`src/rtl/bram_result_writer.sv`:
```
// bram_result_writer: copies a packed word vector into a single-port BRAM
// starting at BASE_ADDR, then reads every word back and compares it with the
// captured copy. It reports the index of the first word that read back wrong.
module bram_result_writer #(
    parameter int NUM_WORDS    = 8,
    parameter int W            = 8,
    parameter int ADDR_WIDTH   = 15,
    parameter int BASE_ADDR    = 16384,
    parameter int READ_LATENCY = 2
) (
    input  logic                         clk,
    input  logic                         rst_n,
    input  logic                         start,
    input  logic [NUM_WORDS*W-1:0]       data_in,
    output logic                         busy,
    output logic                         done,
    output logic                         verify_err,
    output logic [$clog2(NUM_WORDS)-1:0] err_index,
    output logic                         bram_en,
    output logic                         bram_ren,
    output logic                         bram_wen,
    output logic [ADDR_WIDTH-1:0]        bram_addr,
    output logic [W-1:0]                 bram_din,
    input  logic [W-1:0]                 bram_dout
);

    localparam int IW = $clog2(NUM_WORDS);
    // One extra bit so the counter can hold NUM_WORDS itself as the terminal value.
    localparam int CW = IW + 1;
    localparam logic [CW-1:0]         CNT_END  = CW'(NUM_WORDS);
    localparam logic [IW-1:0]         LAST_IDX = IW'(NUM_WORDS - 1);
    localparam logic [ADDR_WIDTH-1:0] BASE     = ADDR_WIDTH'(BASE_ADDR);

    typedef enum logic [1:0] {IDLE, WRITE, VERIFY, DONE} state_t;

    state_t                  state_reg, state_next;
    logic [CW-1:0]           cnt_reg, cnt_next;
    logic [NUM_WORDS*W-1:0]  shadow_reg, shadow_next;
    logic                    en_reg, en_next;
    logic                    ren_reg, ren_next;
    logic                    wen_reg, wen_next;
    logic [ADDR_WIDTH-1:0]   addr_reg, addr_next;
    logic [W-1:0]            din_reg, din_next;
    logic                    busy_reg, busy_next;
    logic                    done_reg, done_next;
    logic                    err_reg, err_next;
    logic [IW-1:0]           err_idx_reg, err_idx_next;

    // Outstanding-read tracker. Stage s is valid s+1 edges after its read was issued.
    logic [READ_LATENCY-1:0] vld_reg;
    logic [IW-1:0]           vidx_reg [READ_LATENCY];
    logic                    push_vld;
    logic [IW-1:0]           push_idx;

    // Shadow register viewed as an array of words.
    logic [W-1:0]            shadow_words [NUM_WORDS];

    genvar gi;
    generate
        for (gi = 0; gi < NUM_WORDS; gi++) begin : g_words
            assign shadow_words[gi] = shadow_reg[gi*W +: W];
        end
    endgenerate

    assign busy       = busy_reg;
    assign done       = done_reg;
    assign verify_err = err_reg;
    assign err_index  = err_idx_reg;
    assign bram_en    = en_reg;
    assign bram_ren   = ren_reg;
    assign bram_wen   = wen_reg;
    assign bram_addr  = addr_reg;
    assign bram_din   = din_reg;

    // Register the control state, the bus and the status outputs.
    always_ff @(posedge clk or negedge rst_n) begin
        if (!rst_n) begin
            state_reg   <= IDLE;
            cnt_reg     <= '0;
            shadow_reg  <= '0;
            en_reg      <= 1'b0;
            ren_reg     <= 1'b0;
            wen_reg     <= 1'b0;
            addr_reg    <= BASE;
            din_reg     <= '0;
            busy_reg    <= 1'b0;
            done_reg    <= 1'b0;
            err_reg     <= 1'b0;
            err_idx_reg <= '0;
        end else begin
            state_reg   <= state_next;
            cnt_reg     <= cnt_next;
            shadow_reg  <= shadow_next;
            en_reg      <= en_next;
            ren_reg     <= ren_next;
            wen_reg     <= wen_next;
            addr_reg    <= addr_next;
            din_reg     <= din_next;
            busy_reg    <= busy_next;
            done_reg    <= done_next;
            err_reg     <= err_next;
            err_idx_reg <= err_idx_next;
        end
    end

    // Shift the read tracker every cycle; new reads enter at stage 0.
    always_ff @(posedge clk or negedge rst_n) begin
        if (!rst_n) begin
            vld_reg <= '0;
            for (int s = 0; s < READ_LATENCY; s++) begin
                vidx_reg[s] <= '0;
            end
        end else begin
            for (int s = READ_LATENCY - 1; s > 0; s--) begin
                vld_reg[s]  <= vld_reg[s-1];
                vidx_reg[s] <= vidx_reg[s-1];
            end
            vld_reg[0]  <= push_vld;
            vidx_reg[0] <= push_idx;
        end
    end

    // Next-state logic: write sweep, read sweep, and readback compare.
    always_comb begin
        state_next   = state_reg;
        cnt_next     = cnt_reg;
        shadow_next  = shadow_reg;
        en_next      = en_reg;
        ren_next     = ren_reg;
        wen_next     = wen_reg;
        addr_next    = addr_reg;
        din_next     = din_reg;
        busy_next    = busy_reg;
        done_next    = done_reg;
        err_next     = err_reg;
        err_idx_next = err_idx_reg;
        push_vld     = 1'b0;
        push_idx     = '0;

        case (state_reg)
            IDLE, DONE: begin
                if (start) begin
                    // Capture the input and present write 0 on the same edge.
                    shadow_next  = data_in;
                    done_next    = 1'b0;
                    err_next     = 1'b0;
                    err_idx_next = '0;
                    busy_next    = 1'b1;
                    en_next      = 1'b1;
                    wen_next     = 1'b1;
                    ren_next     = 1'b0;
                    addr_next    = BASE;
                    din_next     = data_in[W-1:0];
                    cnt_next     = CW'(1);
                    state_next   = WRITE;
                end
            end

            WRITE: begin
                if (cnt_reg < CNT_END) begin
                    addr_next = BASE + ADDR_WIDTH'(cnt_reg);
                    din_next  = shadow_words[cnt_reg[IW-1:0]];
                    cnt_next  = cnt_reg + CW'(1);
                end else begin
                    // Writes finished: issue read 0 right away.
                    state_next = VERIFY;
                    wen_next   = 1'b0;
                    ren_next   = 1'b1;
                    addr_next  = BASE;
                    push_vld   = 1'b1;
                    push_idx   = '0;
                    cnt_next   = CW'(1);
                end
            end

            VERIFY: begin
                if (cnt_reg < CNT_END) begin
                    addr_next = BASE + ADDR_WIDTH'(cnt_reg);
                    push_vld  = 1'b1;
                    push_idx  = cnt_reg[IW-1:0];
                    cnt_next  = cnt_reg + CW'(1);
                end else begin
                    // All reads issued; keep the BRAM enabled for the last returns.
                    ren_next = 1'b0;
                end

                if (vld_reg[READ_LATENCY-1]) begin
                    if ((bram_dout != shadow_words[vidx_reg[READ_LATENCY-1]]) && !err_reg) begin
                        err_next     = 1'b1;
                        err_idx_next = vidx_reg[READ_LATENCY-1];
                    end
                    if (vidx_reg[READ_LATENCY-1] == LAST_IDX) begin
                        state_next = DONE;
                        done_next  = 1'b1;
                        busy_next  = 1'b0;
                        en_next    = 1'b0;
                        ren_next   = 1'b0;
                        addr_next  = BASE;
                    end
                end
            end

            default: begin
                state_next = IDLE;
            end
        endcase
    end

endmodule

```
`config.mk`:
```
export PLATFORM = asap7
export DESIGN_NAME = bram_result_writer
export DESIGN_NICKNAME = d
export VERILOG_FILES = /design/src/rtl/bram_result_writer.sv
export SDC_FILE = /design/constraint.sdc
export NUM_CORES = 1
export LEC_CHECK = 0
export ABC_AREA = 1
export BUFFER_PORTS_ARGS = -buffer_cell BUFx2_ASAP7_75t_R
export CAP_MARGIN = 30
export CORE_ASPECT_RATIO = 0.5
export CORE_MARGIN = 1
export CORE_UTILIZATION = 45
export CORNER = WC
export DETAILED_ROUTE_END_ITERATION = 16
export PLACE_DENSITY = 0.64
export SLEW_MARGIN = 20
export SYNTH_ARGS = -nofsm -noshare
export SYNTH_HDL_FRONTEND = slang
export SYNTH_SLANG_ARGS = --single-unit
export TNS_END_PERCENT = 30
```
`constraint.sdc`:
```
# times in ps, capacitances in fF
create_clock -name clk -period 610 [get_ports clk]
set_input_delay 0 -clock clk [delete_from_list [all_inputs] [get_ports clk]]
set_output_delay 0 -clock clk [all_outputs]
set_load 2 [all_outputs]
```
==> summary.md, run 1 <==
| Metric | Value |
|---|---|
| Hold Path Class | `input pin to async pin` |
| Core ar. | `217 sq um` |
| CTS max path bufs | `2` |
| Final nets | `1304` |
| Post-synthesis xor/xnor area fraction | `0.490%` |
| Total Power | `246 uW` |
| Adder-Cell Fraction of Synth Area | `0%` |
| First-pass GRT wire length | `4.08 mm` |
| CTS sink cnt | `109` |
| Global route overflow | `0` |
| Die X | `23.2 um` |
| CTS tree | `built` |
| Layout area overhead | `32.8%` |
| Crit path DAT | `656 ps` |
| Clock period minus final worst setup slack | `579 ps` |
| Count of input and output buffers | `106` |
| Syn_area_per_cell | `0.133 sq um` |
| Initial DRC count | `245` |
| Worst VDD drop | `0.00109 V` |
| Crit-path max FO | `20` |
| Worst Max-Slew Pin Slew | `244 ps` |
| Clock Tree Root | `BUFx4` |
| Total GRT Usage | `11.1%` |
| Most used DFF post-synth | `DFFASRHQNx1` |
| Diode count | `0` |
| Distinct cells, synth | `34` |
| Status | `finished clean` |
| Largest net degree at the start of global routing | `73` |
| Clock transition at path regs | `50 ps` |
| Worst R2R Start | `state_reg[1]` |
| Final Hold Viols | `0` |
| Vias per cell | `6.66` |
| GPL Wtd Cong | `0.601` |
| Simple-Gate Fraction of Synth Area | `24.8%` |
| Flop2flop setup slack | `31 ps` |
| Routed vias | `8729` |
| Total power divided by cell area | `1830 nW/um^2` |
| Max-cap violations | `0` |
| Max Slew Vio Count | `0` |
| Vias in the first global route | `8015` |
| Startpoint types | `register` |
| Worst skew pair latency | `107 ps` |
| Static leakage | `1.65 uW` |
| Crit Path Class | `register to register` |
| First-pass DRT Iterations | `4` |
| Post-detailed-route count of antenna-violating nets | `0` |
| Die Ht | `12.6 um` |
| Critical Path RT | `687 ps` |
| Layout cell share with drive strength beyond 1 | `38.0%` |
| Final Cycle Share | `94.8%` |
| Worst R2R End | `bram_din[7]` |
| Yosys reg bits | `109` |
| Syn Inst Count | `763` |
| RSZ-0062 raised after global routing | `no` |
| I/O Pins | `107` |
| Async set-reset flop share out of synthesis | `100%` |
| Post-detailed-routing wire length | `2.69 mm` |
| H-tree depth | `3` |
| Num rows | `38` |
| Sequential area share after synthesis | `40.8%` |
| Avg WL per Cell | `2.06 um` |
| Commonest non-fill, non-tap cell in the layout | `BUFx2` |
| Largest family of logic cells by synthesized area | `simple AND/OR/NAND/NOR gates` |
| Worst slew margin | `23.7%` |
| CP endpoint kind | `register` |
| Setup Skew | `9.43 ps` |
| Most frequent cells in the layout | `BUFx2 (387), AO21x1 (111), DFFASRHQNx1 (109), TIEHIx1 (109), NOR2x1 (100)` |
| Syn. warnings | `1` |
| Post-synthesis compound-gate area fraction | `24.8%` |
| Largest register FFs | `64` |
| Post-Syn Area | `101 sq um` |
| Hold WS | `6.59 ps` |
| TritonCTS buffer count | `9` |
| Setup TNS | `0 ps` |
| Detailed placer's ending HPWL | `1.83 mm` |
| Worst r2r path cells | `10` |
| Max Freq | `1730 MHz` |
| DRC | `0` |
| Starting Density | `46.6%` |
| Setup violators final | `0` |
| Die ar. | `292 sq um` |
[what timing repair did]
| item | CTS | global route |
|---|---|---|
| hold buffers | 210 | 52 |
| setup endpoints to repair | 0 | 10 |
| setup buffers | 0 | 1 |
| endpoints found under the hold margin | 134 | 52 |
[critical path, cell delays in order (launching register included)]
cell         delay [ps]
DFFASRHQNx1         118
INVx1                55
NOR2x1               55
NOR2x1               39
BUFx6f               48
AO21x1               46
INVx3                52
AOI21x1              31
BUFx2                42
AOI22x1              20
BUFx2                34
[power breakdown]
part           switching, uW  internal [uW]
registers                  0            118
clock network           60.4           31.1
logic                   16.2           18.7
[through the flow]
| step | setup slack, ps | instance area [sq um] | utilization, % | instances |
|---|---|---|---|---|
| final | 31.4 | 134 | 61.9 | 1310 |
| after global routing | 14.2 | 134 | 61.9 | 1310 |
| after CTS | 11.7 | 130 | 60.1 | 1257 |
| after detailed placement | 21.8 | 113 | 52.2 | 1031 |
| after global placement | 30.0 | 113 | 52.2 | 1031 |
| after floorplan | 113 | 106 | - | 871 |
[synthesized netlist by cell type, types with 3 or more instances]
cell	instances	area, sq um
AO21x1	111	9.71
DFFASRHQNx1	109	41.3
NOR2x1	100	8.75
INVx1	95	4.16
NAND2x1	69	6.04
AOI21x1	45	5.25
OAI21x1	41	4.78
BUFx2	30	2.19
AND3x1	27	2.36
AND2x2	22	1.92
OR3x1	17	1.49
OA211x2	16	1.87
NAND3x1	13	2.08
AO221x1	8	1.17
AOI22x1	8	1.17
NOR3x1	7	1.12
BUFx3	6	0.525
BUFx6f	6	0.875
NAND2x2	5	0.729
AO22x1	3	0.394
BUFx12f	3	0.787
INVx2	3	0.175
NOR2x2	3	0.437
OA21x2	3	0.306
[worst max path at each step]
stage | from | end | slack (ps)
floorplan | vidx_reg[1] | err_index[0] | 113
global placement | vidx_reg[1] | err_index[0] | 30
detailed placement | vidx_reg[1] | err_index[0] | 22
CTS | vidx_reg[1] | err_index[0] | 12
global route | vidx_reg[0] | err_index[2] | 14
finish | state_reg[1] | bram_din[7] | 31
[cell type report]
type	instances	area [sq um]
fillers	1200	82.8
multi-input cells	506	50.7
flip-flops and latches	109	41.3
repair buffers	395	29.2
tie cells	109	4.77
inverters	99	4.46
well taps	76	2.22
clock buffers	11	1.17
clock inverters	5	0.539
[layer usage]
layer	wire length (um)	vias up	global-route usage, %
M7	0	-	0
M6	0	0	0
M5	97	0	3.37
M4	310	101	3.47
M3	1320	576	21.7
M2	965	4738	25.8
M1	-	3314	-
[kinds of logic (layout without fill, tap and decap cells)]
group                     Yosys count  in the layout
AOI/OAI and AO/OA                 238            238
xor gates and xnor gates            3              3
buffers and inverters             147            510
DFF                               109            109
other                               1            109
and+or+nand+nor                   265            265
No activity file was read; power rests on OpenSTA's default activity.
==> inputs of run 2 (changes only) <==
--- a/config.mk
+++ b/config.mk
@@ -5,7 +5,6 @@
 export SDC_FILE = /design/constraint.sdc
 export NUM_CORES = 1
 export LEC_CHECK = 0
-export ABC_AREA = 1
 export BUFFER_PORTS_ARGS = -buffer_cell BUFx2_ASAP7_75t_R
 export CAP_MARGIN = 30
 export CORE_ASPECT_RATIO = 0.5
@@ -13,7 +12,7 @@
 export CORE_UTILIZATION = 45
 export CORNER = WC
 export DETAILED_ROUTE_END_ITERATION = 16
-export PLACE_DENSITY = 0.64
+export PLACE_DENSITY = 0.65
 export SLEW_MARGIN = 20
 export SYNTH_ARGS = -nofsm -noshare
 export SYNTH_HDL_FRONTEND = slang
==> run 2 against run 1 <==
Worst setup slack better by 13 ps. Critical path depth shrank 2. Sequential power grew 8%. Cell area down 11%. Utilization barely moved. Non-clock buffer count down 54. Sequential share of layout area grew 3.9 points. Clock skew fell by 1.2 ps. Critical endpoint is now err_index[1].
==> summary.md, run 2 <==
| Metric | Value |
|---|---|
| Final Hold Viols | `0 (unchanged)` |
| Flop2flop setup slack | `44 ps (+13 ps)` |
| Crit Path Class | `register to register` |
| Crit path DAT | `669 ps (+13 ps)` |
| Hold WS | `4.72 ps (-1.87 ps)` |
| CTS sink cnt | `109 (unchanged)` |
| Final Cycle Share | `92.8% (-2.1 points)` |
| Setup violators final | `0 (unchanged)` |
| CTS tree | `built` |
| Fill count | `1088 (-9.3%)` |
| Total GRT Usage | `10.1% (-0.95 points)` |
| Post-detailed-routing wire length | `2.16 mm (-20%)` |
| Num rows | `36 (-5.3%)` |
| Seq. cell area | `41.3 sq um (unchanged)` |
| Most used DFF post-synth | `DFFASRHQNx1` |
| TritonCTS buffer count | `9 (unchanged)` |
| Setup TNS | `0 ps (unchanged)` |
| Global route overflow | `0 (unchanged)` |
| Largest net degree at the start of global routing | `67 (-8.2%)` |
| Clock Power Share | `32.9% (-4.3 points)` |
| Crit-path max FO | `9 (-55%)` |
| Detailed placer's ending HPWL | `1.51 mm (-17%)` |
| Cell-internal power | `181 uW (+7.8%)` |
| Worst VDD drop | `0.00116 V (+5.9%)` |
| Initial DRC count | `219 (-11%)` |
| Syn Inst Count | `661 (-13%)` |
| Sw frac | `31.9% (+0.78 points)` |
| Vias per cell | `6.58 (-1.3%)` |
| Layout cell share with drive strength beyond 1 | `44.6% (+6.6 points)` |
| Max Slew Vio Count | `0 (unchanged)` |
| Total power divided by cell area | `2240 nW/um^2 (+22%)` |
| Syn_area_per_cell | `0.135 sq um (+2.1%)` |
| Leading area contributor after synthesis | `DFFASRHQNx1` |
| Startpoint types | `register` |
| Status | `finished clean` |
| Synth area leaders | `DFFASRHQNx1 (46%), AO21x1 (8.9%), OA211x2 (6.8%), NAND2x1 (6.1%), AND2x2 (5.2%)` |
| Final nets | `1153 (-12%)` |
| Count of input and output buffers | `106 (unchanged)` |
| Diode count | `0 (unchanged)` |
| Die X | `21.9 um (-5.4%)` |
| Worst skew pair latency | `101 ps (-6 ps)` |
| Synth top area share | `46.2% (+5.3 points)` |
| RSZ-0062 raised after global routing | `no` |
| Hold Path Class | `input pin to register` |
| Clock period minus final worst setup slack | `566 ps (-12.8 ps)` |
| Vias in the first global route | `7134 (-11%)` |
| Distinct cells, synth | `33 (-2.9%)` |
| GPL Wtd Cong | `0.570 (-5.3%)` |
| Commonest non-fill, non-tap cell in the layout | `BUFx2` |
| Die Ht | `12.0 um (-5.0%)` |
| Max Freq | `1770 MHz (+2.3%)` |
| Setup Skew | `8.25 ps (-1.17 ps)` |
| CP endpoint kind | `register` |
| Routed vias | `7599 (-13%)` |
| Syn. warnings | `1 (unchanged)` |
| Yosys reg bits | `109 (unchanged)` |
| Most frequent cells in the layout | `BUFx2 (333), DFFASRHQNx1 (109), TIEHIx1 (109)` |
| Starting Density | `46.3% (-0.25 points)` |
| Top post-synthesis cells by count | `DFFASRHQNx1 (109), INVx1 (94), AO21x1 (91), NAND2x1 (62), AND2x2 (53)` |
| Static leakage | `1.37 uW (-17%)` |
| Core ar. | `193 sq um (-11%)` |
| DRC | `0 (unchanged)` |
| Die ar. | `263 sq um (-10%)` |
| Worst slew margin | `33.3% (+9.7 points)` |
| Max-cap violations | `0 (unchanged)` |
| Async set-reset flop share out of synthesis | `100% (unchanged)` |
| Layout area overhead | `33.4%` |
| First-pass GRT wire length | `3.47 mm (-15%)` |
| Sequential fraction of design power | `47.9% (-0.2 points)` |
| Crit path launch | `vidx_reg[2]` |
| Critical Path Sink | `err_index[1]` |
| I/O Pins | `107 (unchanged)` |
| Clock Tree Root | `BUFx4` |
| Worst R2R End | `err_index[1]` |
| Sw Pwr | `85.3 uW (+11%)` |
| Area occupied by multi-input gates | `40.2 sq um (-21%)` |
| Top-count cell post-synth | `DFFASRHQNx1` |
| Post-detailed-route count of antenna-violating nets | `0 (unchanged)` |
| Worst r2r path cells | `8 (-2)` |
| Avg WL per Cell | `1.87 um (-9.2%)` |
| Critical Path RT | `713 ps (+26 ps)` |
| CTS max path bufs | `2 (unchanged)` |
| Post-Syn Area | `89.5 sq um (-12%)` |
| Largest register FFs | `64 (unchanged)` |
| First-pass DRT Iterations | `4 (unchanged)` |
| Logic gate share of total power | `19.3% (+4.6 points)` |
| Worst R2R Start | `vidx_reg[2]` |
| Sequential area share after synthesis | `46.2% (+5.3 points)` |
| Worst Max-Slew Pin Slew | `213 ps (-30.9 ps)` |
| H-tree depth | `3 (unchanged)` |
| Clock transition at path regs | `49 ps (about the same)` |
run 2: layout make-up:
type                            count  area share (%)
Multi-Input combinational cell    414            33.7
Inverter                           94            3.44
Tap cell                           72            1.76
Sequential cell                   109            34.6
Clock inverter                      6           0.476
Timing Repair Buffer              341            21.1
Tie cell                          109            3.99
Clock buffer                       10           0.916
run 2: worst min path at each step:
stage	depth (start not counted)	from	endpoint
floorplan	0	rst_n	bram_addr[14]
global placement	2	data_in[39]	shadow_reg[39]
detailed placement	2	data_in[39]	shadow_reg[39]
CTS	3	data_in[29]	shadow_reg[29]
global route	5	data_in[19]	shadow_reg[19]
finish	5	data_in[19]	shadow_reg[19]
run 2: kinds of logic (layout without fill, tap and decap cells):
| family | Yosys count | in the layout | synth area share [%] |
|---|---|---|---|
| other | 1 | 109 | 0.0489 |
| AND/OR/NAND/NOR | 222 | 222 | 22.3 |
| flip-flops | 109 | 109 | 46.2 |
| buffers and inverters | 137 | 451 | 8.86 |
| adder cells (fa/ha/maj) | 2 | 2 | 0.293 |
| AO/OA/AOI/OAI | 187 | 187 | 21.8 |
| XOR/XNOR | 3 | 3 | 0.554 |
run 2: per-layer routing:
| metal | vias up | routed length (um) | track usage (%) |
|---|---|---|---|
| M7 | - | 0 | 0 |
| M6 | 0 | 0 | 0 |
| M5 | 0 | 81 | 2.83 |
| M4 | 96 | 216 | 2.79 |
| M3 | 460 | 1020 | 19.6 |
| M2 | 4132 | 836 | 24.5 |
| M1 | 2911 | - | - |
run 2: worst max-delay path, cell delays in order (launching register included):
cell	delay (ps)
DFFASRHQNx1	140
NOR2x1	56
OA211x2	68
AO21x1	40
OR3x1	45
OA211x2	54
AND5x2	60
OA211x2	56
OR3x1	45
run 2: metrics by stage:
stage               instance area, sq um  util (%)  power, uW  setup slack (ps)  cells
finish                               119      61.8        268              44.2   1155
global route                         119      61.8        277              28.6   1155
CTS                                  117      60.7        267              47.5   1126
detailed placement                   102      52.7        168              48.8    922
global placement                     102      52.7        168              52.7    922
floorplan                           94.2         -        154              82.7    769
run 2: timing repair:
item	4_1_cts	5_1_grt
endpoints found under the hold margin	145	24
setup buffers	0	0
hold buffers	188	29
run 2: power by group through the flow:
stage          Clock [uW]  Combinational, uW  Sequential [uW]
5_1_grt              94.0               54.6              129
6_report             88.0               51.6              128
2_1_floorplan           0               22.7              131
4_1_cts              89.9               49.0              128
3_5_place_dp            0               36.2              132
3_3_place_gp            0               35.9              132
==> inputs of run 3 (changes only) <==
--- a/config.mk
+++ b/config.mk
@@ -7,12 +7,14 @@
 export LEC_CHECK = 0
 export BUFFER_PORTS_ARGS = -buffer_cell BUFx2_ASAP7_75t_R
 export CAP_MARGIN = 30
+export CELL_PAD_IN_SITES_DETAIL_PLACEMENT = 0
+export CELL_PAD_IN_SITES_GLOBAL_PLACEMENT = 1
 export CORE_ASPECT_RATIO = 0.5
 export CORE_MARGIN = 1
 export CORE_UTILIZATION = 45
 export CORNER = WC
 export DETAILED_ROUTE_END_ITERATION = 16
-export PLACE_DENSITY = 0.65
+export PLACE_DENSITY = 0.79
 export SLEW_MARGIN = 20
 export SYNTH_ARGS = -nofsm -noshare
 export SYNTH_HDL_FRONTEND = slang
==> constraint.sdc (replaced) <==
# times in ps, capacitances in fF
create_clock -name clk -period 530 [get_ports clk]
set_input_delay 0 -clock clk [delete_from_list [all_inputs] [get_ports clk]]
set_output_delay 0 -clock clk [all_outputs]
set_load 2 [all_outputs]
==> run 3 against run 2 <==
Register-to-register slack got worse by 66 ps. Total power increased by 16%. Highest routed layer unchanged. Die area unchanged. Critical path type unchanged. Routed wire length increased by 5.1%. Maximum frequency increased by 2.5%. Largest cell class unchanged. First-iteration DRC count decreased by 4.1%. Global-route usage increased by 0.38 points. Final cell count increased by 2.9%. The flow now finishes with violations (setup timing).
==> summary.md, run 3 (synthesis results as in run 2) <==
| Metric | Value |
|---|---|
| Setup TNS | `-46.4 ps (-46.4 ps)` |
| Slowest CP cell | `DFFASRHQNx1` |
| H-tree depth | `3 (unchanged)` |
| CTS tree | `built` |
| Top sig layer | `M5` |
| Layout cell share with drive strength beyond 1 | `46.2% (+1.6 points)` |
| Vias per cell | `6.59 (+0.23%)` |
| Core ar. | `193 sq um (unchanged)` |
| Max-cap violations | `0 (unchanged)` |
| TritonCTS buffer count | `9 (unchanged)` |
| Max incr delay on CP | `114 ps (-26 ps)` |
| Clock Tree Root | `BUFx4` |
| Total power divided by cell area | `2540 nW/um^2 (+13%)` |
| Fill count | `1109 (+1.9%)` |
| Setup Skew | `8.59 ps (+0.335 ps)` |
| First-pass DRT Iterations | `4 (unchanged)` |
| Crit path DAT | `632 ps (-37 ps)` |
| CTS sink cnt | `109 (unchanged)` |
| Die Ht | `12.0 um (unchanged)` |
| Avg WL per Cell | `1.91 um (+2.2%)` |
| Worst skew pair latency | `102 ps (about the same)` |
| Worst VDD drop | `0.00125 V (+8.4%)` |
| GPL Wtd Cong | `0.567 (-0.40%)` |
| Post-detailed-routing wire length | `2.27 mm (+5.1%)` |
| Final Hold Viols | `0 (unchanged)` |
| Area occupied by multi-input gates | `40.2 sq um (unchanged)` |
| Worst slew margin | `40.1% (+6.7 points)` |
| Worst Max-Slew Pin Slew | `192 ps (-21.5 ps)` |
| Crit-path max FO | `7 (-2)` |
| Routed wl M3 | `1.09 mm (+6.1%)` |
| Die ar. | `263 sq um (unchanged)` |
| Static leakage | `1.45 uW (+5.9%)` |
| Largest net degree at the start of global routing | `62 (-7.5%)` |
| Cells along the critical path | `BUFx10, BUFx12f, NAND2x1, OA211x2, AO21x1, OR3x1, AOI22x1, AND5x2, OA211x2, OR3x1` |
| Routed vias | `7834 (+3.1%)` |
| Violated checks | `setup timing` |
| Wl on M2 | `852 um (+1.9%)` |
| Post-detailed-route count of antenna-violating nets | `0 (unchanged)` |
| Vias in the first global route | `7347 (+3.0%)` |
| I/O Pins | `107 (unchanged)` |
| Total GRT Usage | `10.5% (+0.38 points)` |
| Seq. cell area | `41.3 sq um (unchanged)` |
| Max Freq | `1810 MHz (+2.5%)` |
| Initial DRC count | `210 (-4.1%)` |
| Total Power | `311 uW (+16%)` |
| Setup violators final | `4 (+4)` |
| CTS max path bufs | `2 (unchanged)` |
| Most frequent cells in the layout | `BUFx2 (357), DFFASRHQNx1 (109), TIEHIx1 (109)` |
| Largest register FFs | `64 (unchanged)` |
| Clock period minus final worst setup slack | `552 ps (-14.0 ps)` |
| M4 WL post-DR | `239 um (+11%)` |
| DRC | `0 (unchanged)` |
| Fin worst setup slack | `-21.8 ps (-66.0 ps)` |
| Diode count | `0 (unchanged)` |
| CP endpoint kind | `register` |
| RSZ-0062 raised after global routing | `yes` |
| Startpoint types | `register` |
| Status | `finished, violations left` |
| Starting Density | `46.3% (unchanged)` |
| Max Slew Vio Count | `0 (unchanged)` |
| Layout area overhead | `37.2%` |
| Commonest non-fill, non-tap cell in the layout | `BUFx2` |
| Count of input and output buffers | `106 (unchanged)` |
| Crit Path Class | `register to register` |
| Critical Path RT | `610 ps (-103 ps)` |
| Detailed placer's ending HPWL | `1.53 mm (+1.2%)` |
| Final nets | `1186 (+2.9%)` |
| Final Cycle Share | `104% (+11 points)` |
| Die X | `21.9 um (unchanged)` |
| First-pass GRT wire length | `3.57 mm (+2.9%)` |
| Clock transition at path regs | `48 ps (about the same)` |
| Num rows | `36 (unchanged)` |
| Global route overflow | `0 (unchanged)` |
| Hold Path Class | `input pin to register` |
## run 3: repair_timing
item	CTS	global route
endpoints found under the setup margin	4	4
endpoints found under the hold margin	133	18
hold buffers	195	20
setup buffers	13	0
pin swaps	7	0
cloned	4	0
## run 3: power breakdown
group	internal [uW]	switching [uW]	total, uW
registers	141	5.54	147
clock network	40.0	63.1	103
logic	33.6	26.4	61.2
## run 3: critical path: cells and delay by family (launching register included)
kind	cells	cell delay, ps
DFF	1	114
buffers and inverters	2	74
AOI/OAI and AO/OA	4	172
and+or+nand+nor	4	167
## run 3: final timing paths
check	from	to	slack (ps)	depth (start not counted)
worst max-delay path	vidx_reg[1]	err_index[1]	-22	10
worst min-delay path	data_in[54]	shadow_reg[54]	4	5
worst max register to register	vidx_reg[1]	err_index[1]	-22	10
worst min register to register	vidx_reg[4]	vidx_reg[1]	61	1
max in group asynchronous	rst_n	bram_addr[14]	400	7
min in group asynchronous	rst_n	err_index[2]	19	6
## run 3: routing by layer
metal / up-vias / track usage (%)
M7: - / 0
M6: 0 / 0
M5: 0 / 2.88
M4: 98 / 3.08
M3: 494 / 20.8
M2: 4266 / 24.7
M1: 2976 / -
## run 3: cell type report
| type | instances | share of cell area [%] |
|---|---|---|
| clock buffers | 12 | 1.12 |
| well taps | 72 | 1.71 |
| tie cells | 109 | 3.88 |
| flip-flops and latches | 109 | 33.7 |
| inverters | 94 | 3.35 |
| multi-input cells | 414 | 32.7 |
| clock inverters | 4 | 0.297 |
| repair buffers | 374 | 23.3 |
## run 3: stage by stage
stage               hold slack [ps]  instances  util (%)  area [sq um]  worst slack (ps)
floorplan                     -42.8        769         -          94.2              2.73
global placement               31.7        940      53.5           103             -15.9
detailed placement             35.3        940      53.5           103             -20.5
CTS                           -50.0       1168      62.8           121             -16.5
global route                 0.0351       1188      63.6           123             -31.2
finish                         4.13       1188      63.6           123             -21.8
